--- src/rtl/sync_fifo_param.sv ---
// rtl/sync_fifo_param.sv - single-clock FIFO with count, thresholds and sticky errors
// Define FIFO_FWFT_EN for first-word-fall-through reads; default is registered read.
module sync_fifo_param #(
  parameter int WIDTH    = 8,
  parameter int DEPTH    = 16,
  parameter int AF_LEVEL = DEPTH - 2,
  parameter int AE_LEVEL = 2
) (
  input  logic                     clk,
  input  logic                     rst,
  input  logic [WIDTH-1:0]         data_in,
  input  logic                     w_in,
  input  logic                     r_in,
  output logic                     w_full,
  output logic                     w_almost_full,
  output logic                     r_empty,
  output logic                     r_almost_empty,
  output logic [$clog2(DEPTH):0]   count,
  output logic [WIDTH-1:0]         data_out,
  output logic                     r_valid,
  output logic                     w_overflow,
  output logic                     r_underflow
);

  localparam int AW = $clog2(DEPTH);
  localparam int CW = AW + 1;

  logic [WIDTH-1:0] r_mem [DEPTH];
  logic [AW-1:0]    r_wr_ptr;
  logic [AW-1:0]    r_rd_ptr;
  logic [CW-1:0]    r_count;
  logic             r_overflow;
  logic             r_underflow_q;
  logic             w_wr_acc;
  logic             w_rd_acc;

  // Flags decode only the registered count, so w_in/r_in never reach them combinationally.
  assign w_full         = (r_count == CW'(DEPTH));
  assign r_empty        = (r_count == '0);
  assign w_almost_full  = (r_count >= CW'(AF_LEVEL));
  assign r_almost_empty = (r_count <= CW'(AE_LEVEL));
  assign count          = r_count;
  assign w_overflow     = r_overflow;
  assign r_underflow    = r_underflow_q;

  assign w_wr_acc = w_in && !w_full;
  assign w_rd_acc = r_in && !r_empty;

  always_ff @(posedge clk) begin
    if (w_wr_acc) begin
      r_mem[r_wr_ptr] <= data_in;
    end
  end

  always_ff @(posedge clk or negedge rst) begin
    if (!rst) begin
      r_wr_ptr      <= '0;
      r_rd_ptr      <= '0;
      r_count       <= '0;
      r_overflow    <= 1'b0;
      r_underflow_q <= 1'b0;
    end else begin
      if (w_wr_acc) r_wr_ptr <= r_wr_ptr + AW'(1);
      if (w_rd_acc) r_rd_ptr <= r_rd_ptr + AW'(1);
      case ({w_wr_acc, w_rd_acc})
        2'b10:   r_count <= r_count + CW'(1);
        2'b01:   r_count <= r_count - CW'(1);
        default: r_count <= r_count;
      endcase
      if (w_in && w_full)  r_overflow    <= 1'b1;
      if (r_in && r_empty) r_underflow_q <= 1'b1;
    end
  end

`ifdef FIFO_FWFT_EN
  // Head word is shown as soon as it exists; r_in pops what is already displayed.
  assign data_out = r_empty ? '0 : r_mem[r_rd_ptr];
  assign r_valid  = !r_empty;
`else
  logic [WIDTH-1:0] r_data_out;
  logic             r_valid_q;

  always_ff @(posedge clk or negedge rst) begin
    if (!rst) begin
      r_data_out <= '0;
      r_valid_q  <= 1'b0;
    end else begin
      r_valid_q <= w_rd_acc;
      if (w_rd_acc) r_data_out <= r_mem[r_rd_ptr];
    end
  end

  assign data_out = r_data_out;
  assign r_valid  = r_valid_q;
`endif

endmodule

--- config.mk ---
export PLATFORM = asap7
export DESIGN_NAME = sync_fifo_param
export DESIGN_NICKNAME = d
export VERILOG_FILES = /design/src/rtl/sync_fifo_param.sv
export SDC_FILE = /design/constraint.sdc
export NUM_CORES = 1
export LEC_CHECK = 0
export ABC_AREA = 1
export BUFFER_PORTS_ARGS = -buffer_cell BUFx3_ASAP7_75t_R
export CAP_MARGIN = 25
export CELL_PAD_IN_SITES_DETAIL_PLACEMENT = 1
export CELL_PAD_IN_SITES_GLOBAL_PLACEMENT = 1
export CORE_ASPECT_RATIO = 0.8
export CORE_MARGIN = 1.2
export CORE_UTILIZATION = 51
export CORNER = WC
export CTS_CLUSTER_SIZE = 40
export DETAILED_ROUTE_END_ITERATION = 12
export PLACE_DENSITY_LB_ADDON = 0.1
export SLEW_MARGIN = 20
export SYNTH_ARGS = -nofsm -noshare
export SYNTH_HDL_FRONTEND = slang
export SYNTH_SLANG_ARGS = --single-unit
export TNS_END_PERCENT = 1
--- constraint.sdc ---
# times in ps, capacitances in fF
create_clock -name clk -period 770 [get_ports clk]
set_clock_uncertainty 15 [all_clocks]
set_input_delay 77 -clock clk [delete_from_list [all_inputs] [get_ports clk]]
set_output_delay 77 -clock clk [all_outputs]
set_load 0.5 [all_outputs]
==> flow_summary.json, run 1 <==
{
  "vdd_drop_max_mv": 2.58,
  "htreeDepth": 4,
  "dp_hpwl_um": 1660,
  "floorplan.initialDensity_pct": 52.6,
  "powerDensity_nw_per_um2": 8910,
  "setup_viol": 0,
  "root_buffer": "BUFx4",
  "grt_first_pass_wirelength_um": 3740,
  "r2r_setup_slack_ps": 108,
  "r2r_end": "count[3]",
  "worst_slew_pin_slew_ps": 242,
  "worst_ep_arrival_time_ps": 740,
  "p_sw_uw": 437,
  "clk-insertion-delay-late_ps": 128,
  "drive_gt1_share_pct": 14.7,
  "cts_tree": "done",
  "n_antenna_cell": 0,
  "critPathMaxFanout": 5,
  "path_cells": "INVx2, NAND3x1, OAI21x1, NAND2x1, INVx1, FAx1, INVx1, FAx1, XOR2x2, INVx1, NOR2x1, AOI21x1, NAND2x1",
  "rows": 49,
  "dr.pass1.iters": 2,
  "period_share_pct": 85.9,
  "fmax_mhz": 1510,
  "setup_tns_ps": 0,
  "dr.max_layer_used": "M5",
  "drv_cap": 0,
  "maxSlewViolCount": 0,
  "p_clk_share_pct": 18.3,
  "avgSynthCellArea_um2": 0.139,
  "io_buffers": 31,
  "synth_comb_area_leader": "compound AO/OA/AOI/OAI gates",
  "ys_seq_area_share_pct": 39.4,
  "first_iter_violations": 70,
  "rsz0062_at_grt": "false",
  "synth_cell_types": 27,
  "m2_length_um": 1000,
  "outcome": "finished, final reports clean",
  "vias": 7231,
  "cp-start-kind": "register",
  "postSynthCellCount": 851,
  "ctsHoldBuffers": 6,
  "cts_setup_buffers": 0,
  "critPathTopFamily": "buffers and inverters",
  "synth_fa_ha_area_share_pct": 0.346,
  "timing_hold_violations_final": 0,
  "m3_length_um": 1210,
  "internal_power_uw": 683,
  "die_w_um": 19.4,
  "gr-total-overflow": 0,
  "p_comb_share_pct": 42.2,
  "synth_compound_area_share_pct": 28.5,
  "sequentialPowerShare_pct": 39.4,
  "core_um2": 224,
  "min_path_cells": 3,
  "yosys.area_share.xor_xnor_pct": 0.816,
  "ys_seq_elements": 152,
  "end_kind": "register",
  "p_total_mw": 1.12,
  "layout_min_cycle_time_ps": 662,
  "clock_sinks": 152,
  "crit_type": "register to register",
  "clk_pin_slew_ps": 26,
  "cp.required_ps": 848,
  "vias_per_cell": 7.26,
  "grt_usage_pct": 9.52,
  "syn_to_final_growth_pct": 6.83,
  "holdCritStartpoint": "data_in[4]",
  "hold_path_end": "r_mem[0][4]",
  "wl_um": 2380,
  "rr_startpoint": "count[4]",
  "r2r_cells": 13,
  "fp.dieH_um": 16.0,
  "hold_class": "primary input to register",
  "leakage_nw": 1300,
  "slowest_delay_ps": 126,
  "dieArea_um2": 310,
  "yosysWarnings": 1,
  "cp.buffers_inverters": 4,
  "switching_share_pct": 39.0,
  "nets": 900,
  "gp_congestion": 0.546,
  "ant_nets": 0,
  "io_pins": 32,
  "drc": 0,
  "wl_per_cell_um": 2.39,
  "synthesis.area_um2": 118,
  "numCtsBuffers": 17,
  "cts-resized-gates": 0,
  "grt_max_degree": 73,
  "grt_pass1_vias": 6984,
  "m4_length_um": 137,
  "clock_path_buffers": 2,
  "relSlewSlack_pct": 24.4,
  "synth-simple-area-share_pct": 21.3,
  "slowest_stage": "DFFASRHQNx1",
  "fin_util_pct": 56.1,
  "crit_path_frequent_cell": "INVx1"
}
==> flip-flops by register name (all words and copies together) (netlist names) <==
| register | count |
|---|---|
| data_out | 8 |
| count | 5 |
| r_rd_ptr | 4 |
| w_overflow | 1 |
| r_wr_ptr | 4 |
| r_mem | 128 |
| r_valid | 1 |
| r_underflow | 1 |
==> Yosys cell counts, drive strengths merged <==
| master | count | share of area [%] |
|---|---|---|
| OAI21 | 192 | 19 |
| INV | 83 | 3.1 |
| BUF | 59 | 6.5 |
| AOI21 | 90 | 8.9 |
| DFFHQN | 128 | 32 |
| OR3 | 9 | 0.67 |
| NAND3 | 13 | 1.8 |
| XOR2 | 6 | 0.82 |
| NAND2 | 150 | 12 |
| NOR2 | 71 | 6.1 |
| DFFASRHQN | 24 | 7.7 |
| TIEHI | 1 | 0.037 |
| FA | 2 | 0.35 |
| OR2 | 1 | 0.074 |
| AND2 | 12 | 0.89 |
| AND3 | 1 | 0.074 |
| OA21 | 1 | 0.087 |
| AO21 | 7 | 0.52 |
| NOR3 | 1 | 0.14 |
==> power groups by stage <==
stage	Clock [mW]	Sequential (mW)	Combinational [mW]
2_1_floorplan	0	0.437	0.408
3_5_place_dp	0	0.449	0.466
6_report	0.206	0.442	0.474
4_1_cts	0.207	0.443	0.467
3_3_place_gp	0	0.446	0.453
5_1_grt	0.214	0.449	0.502
==> worst max path at each step <==
stage | from | to | slack (ps) | depth (start not counted)
final | count[4] | count[3] | 108 | 13
after global routing | count[4] | count[3] | 83 | 13
after CTS | count[4] | count[3] | 110 | 13
after detailed placement | count[4] | count[3] | 113 | 13
after global placement | count[4] | count[3] | 138 | 13
after floorplan | count[4] | count[3] | 168 | 13
==> cell usage in the layout (no fill, tap or decap), types with 20 or more instances in the layout <==
master and count:
OAI21x1 192, NAND2x1 141, DFFHQNx1 128, AOI21x1 90, INVx1 80, NOR2x1 54
BUFx3 31, DFFASRHQNx1 24, TIEHIx1 24, BUFx10 20
==> layer usage <==
metal / vias to the layer above / GRT usage (%)
M7: - / 0
M6: 0 / 0
M5: 0 / 1.85
M4: 36 / 2.10
M3: 277 / 19.6
M2: 4142 / 22.5
M1: 2776 / -
==> final cells by class <==
class | count | area, um^2
Tie cell | 24 | 1.05
Inverter | 83 | 3.70
Clock buffer | 26 | 5.96
Timing Repair Buffer | 52 | 5.44
Tap cell | 98 | 2.86
Clock inverter | 5 | 0.423
Sequential cell | 152 | 46.4
Multi-Input combinational cell | 556 | 60.1
Fill cell | 1488 | 98.4
==> stage by stage <==
step | setup slack, ps | cell area, um^2 | std cells | hold slack (ps)
after CTS | 110 | 125 | 994 | 4.10
after global routing | 82.9 | 126 | 996 | 1.20
after floorplan | 168 | 119 | 874 | 33.8
after global placement | 138 | 118 | 953 | 60.5
final | 108 | 126 | 996 | 5.95
after detailed placement | 113 | 118 | 957 | 61.9
==> worst reg2reg max path: stages (launching register included) <==
cell and delay (ps):
DFFASRHQNx1 126, INVx2 47, NAND3x1 31, OAI21x1 51, NAND2x1 43, INVx1 52, FAx1 42, INVx1 40
FAx1 40, XOR2x2 60, INVx1 18, NOR2x1 22, AOI21x1 21, NAND2x1 21
==> kinds of logic after synthesis <==
family,count (synthesis)
flops,152
simple gates,258
other cells,1
compound gates,290
xor+xnor,6
buf+inv,142
fa+ha+maj,2
No activity file was read; power rests on OpenSTA's default activity.
==> inputs of run 2 (changes only) <==
--- a/config.mk
+++ b/config.mk
@@ -7,7 +7,7 @@
 export LEC_CHECK = 0
 export ABC_AREA = 1
 export BUFFER_PORTS_ARGS = -buffer_cell BUFx3_ASAP7_75t_R
-export CAP_MARGIN = 25
+export CAP_MARGIN = 30
 export CELL_PAD_IN_SITES_DETAIL_PLACEMENT = 1
 export CELL_PAD_IN_SITES_GLOBAL_PLACEMENT = 1
 export CORE_ASPECT_RATIO = 0.8
@@ -16,6 +16,7 @@
 export CORNER = WC
 export CTS_CLUSTER_SIZE = 40
 export DETAILED_ROUTE_END_ITERATION = 12
+export HOLD_SLACK_MARGIN = 10.0
 export PLACE_DENSITY_LB_ADDON = 0.1
 export SLEW_MARGIN = 20
 export SYNTH_ARGS = -nofsm -noshare
==> flow_summary.json, run 2 (synthesized netlist as in run 1, its figures left out) <==
{
  "largest_reg_flops": 128,
  "r2r_cells": 13,
  "maxSlewViolCount": 0,
  "grt_usage_pct": 9.54,
  "clock_path_buffers": 2,
  "clock_sinks": 152,
  "clk-insertion-delay-late_ps": 128,
  "cts-resized-gates": 0,
  "path_cells": "INVx2, NAND3x1, OAI21x1, NAND2x1, INVx1, FAx1, INVx1, FAx1, XOR2x2, INVx1, NOR2x1, AOI21x1, NAND2x1",
  "largest-register": "r_mem",
  "first_iter_violations": 82,
  "slowest_delay_ps": 125,
  "worst_slew_pin_slew_ps": 242,
  "drive_gt1_share_pct": 15.5,
  "fmax_mhz": 1510,
  "vdd_drop_max_mv": 2.58,
  "rsz0062_at_grt": "false",
  "cts_tree": "done",
  "hold_class": "primary input to register",
  "ctsHoldBuffers": 12,
  "io_buffers": 31,
  "cp-start-kind": "register",
  "worst_slack_ps": 109,
  "cp.required_ps": 848,
  "drv_cap": 0,
  "most-common-layout-cells": "OAI21x1 (192), NAND2x1 (141), DFFHQNx1 (128)",
  "floorplan.initialDensity_pct": 52.6,
  "dr.pass1.iters": 3,
  "root_buffer": "BUFx4",
  "crit_path_frequent_cell": "INVx1",
  "ant_nets": 0,
  "nets": 908,
  "end_kind": "register",
  "clk_pin_slew_ps": 24,
  "grt_first_pass_wirelength_um": 3750,
  "relSlewSlack_pct": 24.3,
  "powerDensity_nw_per_um2": 8870,
  "core_um2": 224,
  "min_path_cells": 3,
  "wl_um": 2380,
  "dp_worst_setup_slack_ps": 113,
  "die_w_um": 19.4,
  "timing_hold_violations_final": 0,
  "wl_per_cell_um": 2.37,
  "final_common_cell": "OAI21x1",
  "vias": 7287,
  "drc": 0,
  "critPathMaxFanout": 5,
  "setup_viol": 0,
  "leakage_nw": 1310,
  "gp_congestion": 0.546,
  "syn_to_final_growth_pct": 7.32,
  "setup_tns_ps": 0,
  "io_pins": 32,
  "grt_pass1_vias": 7000,
  "rows": 49,
  "slowest_stage": "DFFASRHQNx1",
  "n_antenna_cell": 0,
  "numCtsBuffers": 17,
  "fp.dieH_um": 16.0,
  "cts_setup_buffers": 0,
  "dieArea_um2": 310,
  "crit_type": "register to register",
  "hold-worst-slack_ps": 14.3,
  "htreeDepth": 4,
  "layout_min_cycle_time_ps": 661,
  "outcome": "finished, final reports clean",
  "gr-total-overflow": 0,
  "dp_hpwl_um": 1660,
  "worst_ep_arrival_time_ps": 739,
  "period_share_pct": 85.8,
  "vias_per_cell": 7.26,
  "grt_max_degree": 73
}
-- run 2: changes by cell type in the layout (fill, tap and decap cells not counted) --
| cell | before | now |
|---|---|---|
| BUFx2 | 13 | 21 |
-- run 2: final timing paths --
kind	start	to	slack [ps]
setup reg to reg	count[4]	count[3]	109
hold / removal	data_in[5]	r_mem[9][5]	14
min in group asynchronous	rst	r_rd_ptr[0]	35
hold reg to reg	r_mem[11][4]	r_mem[11][4]	61
setup / recovery	count[4]	count[3]	109
max in group asynchronous	rst	data_out[0]	654
-- run 2: routing by layer --
metal | routed length [um] | track usage, % | part of all wire (%)
M7 | 0 | 0 | 0
M6 | 0 | 0 | 0
M5 | 32 | 1.85 | 1.3
M4 | 140 | 2.02 | 5.9
M3 | 1210 | 19.6 | 51
M2 | 1000 | 22.6 | 42
-- run 2: layout make-up --
type                       instances  area, um^2
multi-input combinational        556        60.1
clock buffer                      26        5.96
sequential                       152        46.4
tie                               24        1.05
tap                               98        2.86
timing repair buffer              60        6.02
inverter                          83        3.70
fill                            1495        97.8
clock inverter                     5       0.423
-- run 2: power breakdown --
group          switching (mW)  internal (mW)
clock                  0.0742          0.131
combinational           0.283          0.191
sequential             0.0798          0.362
total                   0.437          0.684
-- run 2: worst max-delay path: cells and delay by family, from the launching register on --
family	cells	cell delay, ps
xor gates and xnor gates	1	60
and+or+nand+nor	4	115
adders and majority gates	2	82
AOI/OAI and AO/OA	2	71
DFF	1	125
buffers and inverters	4	156
-- run 2: per-stage QoR --
stage | util [%] | area (um^2) | power, mW | std cells
after detailed placement | 52.7 | 118 | 0.915 | 957
after global placement | 52.4 | 118 | 0.899 | 953
final | 56.4 | 127 | 1.12 | 1004
after CTS | 55.9 | 126 | 1.12 | 1000
after floorplan | - | 119 | 0.845 | 874
after global routing | 56.4 | 127 | 1.17 | 1004
==> inputs of run 3 (changes only) <==
--- a/config.mk
+++ b/config.mk
@@ -12,7 +12,7 @@
 export CELL_PAD_IN_SITES_GLOBAL_PLACEMENT = 1
 export CORE_ASPECT_RATIO = 0.8
 export CORE_MARGIN = 1.2
-export CORE_UTILIZATION = 51
+export CORE_UTILIZATION = 40
 export CORNER = WC
 export CTS_CLUSTER_SIZE = 40
 export DETAILED_ROUTE_END_ITERATION = 12
==> flow_summary.json, run 3 (synthesized netlist as in run 1, its figures left out) <==
{
  "root_buffer": "BUFx4",
  "worst_slew_pin_slew_ps": 235,
  "maxSlewViolCount": 0,
  "clk_pin_slew_ps": 24,
  "r2r_setup_slack_ps": 116,
  "final_common_cell": "OAI21x1",
  "drive_gt1_share_pct": 14.7,
  "setup_tns_ps": 0,
  "path_cells": "INVx2, NAND3x1, OAI21x1, NAND2x1, INVx1, FAx1, INVx1, FAx1, XOR2x2, INVx1, NOR2x1, AOI21x1, NAND2x1",
  "cts-resized-gates": 0,
  "layout_min_cycle_time_ps": 654,
  "vias_per_cell": 7.09,
  "core_um2": 289,
  "drc": 0,
  "dp_hpwl_um": 1730,
  "setup_viol": 0,
  "dr.pass1.iters": 3,
  "rsz0062_at_grt": "false",
  "worst_ep_arrival_time_ps": 739,
  "outcome": "finished, final reports clean",
  "clock_path_buffers": 2,
  "crit_type": "register to register",
  "dieArea_um2": 383,
  "grt_first_pass_wirelength_um": 3760,
  "largest_reg_flops": 128,
  "gp_congestion": 0.548,
  "critPathMaxFanout": 5,
  "vdd_drop_max_mv": 2.25,
  "numCtsBuffers": 17,
  "hold_class": "primary input to async pin",
  "io_buffers": 31,
  "fin_util_pct": 43.5,
  "gr-total-overflow": 0,
  "vias": 7164,
  "end_kind": "register",
  "powerDensity_nw_per_um2": 8880,
  "timing_hold_violations_final": 0,
  "nets": 899,
  "wl_per_cell_um": 2.40,
  "critPathTopFamily": "buffers and inverters",
  "largest-register": "r_mem",
  "leakage_nw": 1290,
  "hold-worst-slack_ps": 12.7,
  "die_w_um": 21.6,
  "first_iter_violations": 67,
  "floorplan.initialDensity_pct": 40.8,
  "rows": 56,
  "dp_worst_setup_slack_ps": 114,
  "clock_sinks": 152,
  "n_antenna_cell": 0,
  "crit_path_frequent_cell": "INVx1",
  "drv_cap": 0,
  "clk-insertion-delay-late_ps": 127,
  "fmax_mhz": 1530,
  "worst_slack_ps": 116,
  "most-common-layout-cells": "OAI21x1 (192), NAND2x1 (141), DFFHQNx1 (128)",
  "syn_to_final_growth_pct": 6.68,
  "ant_nets": 0,
  "grt_usage_pct": 7.98,
  "cp-start-kind": "register",
  "cp.buffers_inverters": 4,
  "fp.dieH_um": 17.8,
  "cts_tree": "done",
  "io_pins": 32,
  "slowest_delay_ps": 127,
  "period_share_pct": 85.0,
  "slowest_stage": "DFFASRHQNx1",
  "htreeDepth": 4,
  "grt_pass1_vias": 6807,
  "cp.required_ps": 855,
  "grt_max_degree": 39,
  "wl_um": 2420,
  "relSlewSlack_pct": 26.4
}
## run 3: repair_timing
item / 4_1_cts / 5_1_grt
hold buffers: 10 / 0
endpoints found under the setup margin: 0 / 0
endpoints found under the hold margin: 63 / 0
setup buffers: 0 / 0
## run 3: final timing paths
| check | startpoint | end | depth (start not counted) |
|---|---|---|---|
| worst max-delay path | count[4] | count[3] | 13 |
| worst min-delay path | rst | count[0] | 3 |
| worst max register to register | count[4] | count[3] | 13 |
| worst min register to register | r_mem[13][7] | r_mem[13][7] | 1 |
| max in group asynchronous | rst | data_out[4] | 3 |
| min in group clk | data_in[5] | r_mem[5][5] | 3 |
## run 3: worst reg2reg max path: cells and delay by family, from the launching register on
family | cells | stage delay (ps)
buffers and inverters | 4 | 158
DFF | 1 | 127
and+or+nand+nor | 4 | 116
adders and majority gates | 2 | 82
AOI/OAI and AO/OA | 2 | 71
xor gates and xnor gates | 1 | 60
## run 3: per-layer routing
layer | up-vias | wire [um] | global-route usage, %
M6 | 0 | 0 | 0
M3 | 208 | 1200 | 15.9
M4 | 41 | 98 | 1.74
M5 | 0 | 37 | 1.66
M1 | 2775 | - | -
M7 | - | 0 | 0
M2 | 4140 | 1090 | 19.5
## run 3: layout make-up
type                       count  area, um^2
inverter                      83        3.70
timing repair buffer          51        4.36
tie                           24        1.05
multi-input combinational    556        60.1
clock buffer                  28        6.56
sequential                   152        46.4
tap                          112        3.27
fill                        1729         163
clock inverter                 4       0.321
## run 3: metrics by stage
| stage | power [mW] | instances | instance area (um^2) |
|---|---|---|---|
| after floorplan | 0.845 | 874 | 119 |
| after global placement | 0.902 | 966 | 118 |
| after detailed placement | 0.913 | 966 | 118 |
| after CTS | 1.13 | 1008 | 126 |
| after global routing | 1.16 | 1010 | 126 |
| final | 1.12 | 1010 | 126 |
## run 3: power by group
part | leakage (nW) | internal (mW) | total, mW | switching [mW]
registers | 461 | 0.362 | 0.448 | 0.0853
logic | 682 | 0.179 | 0.452 | 0.273
clock network | 143 | 0.144 | 0.217 | 0.0731
total | 1290 | 0.685 | 1.12 | 0.431
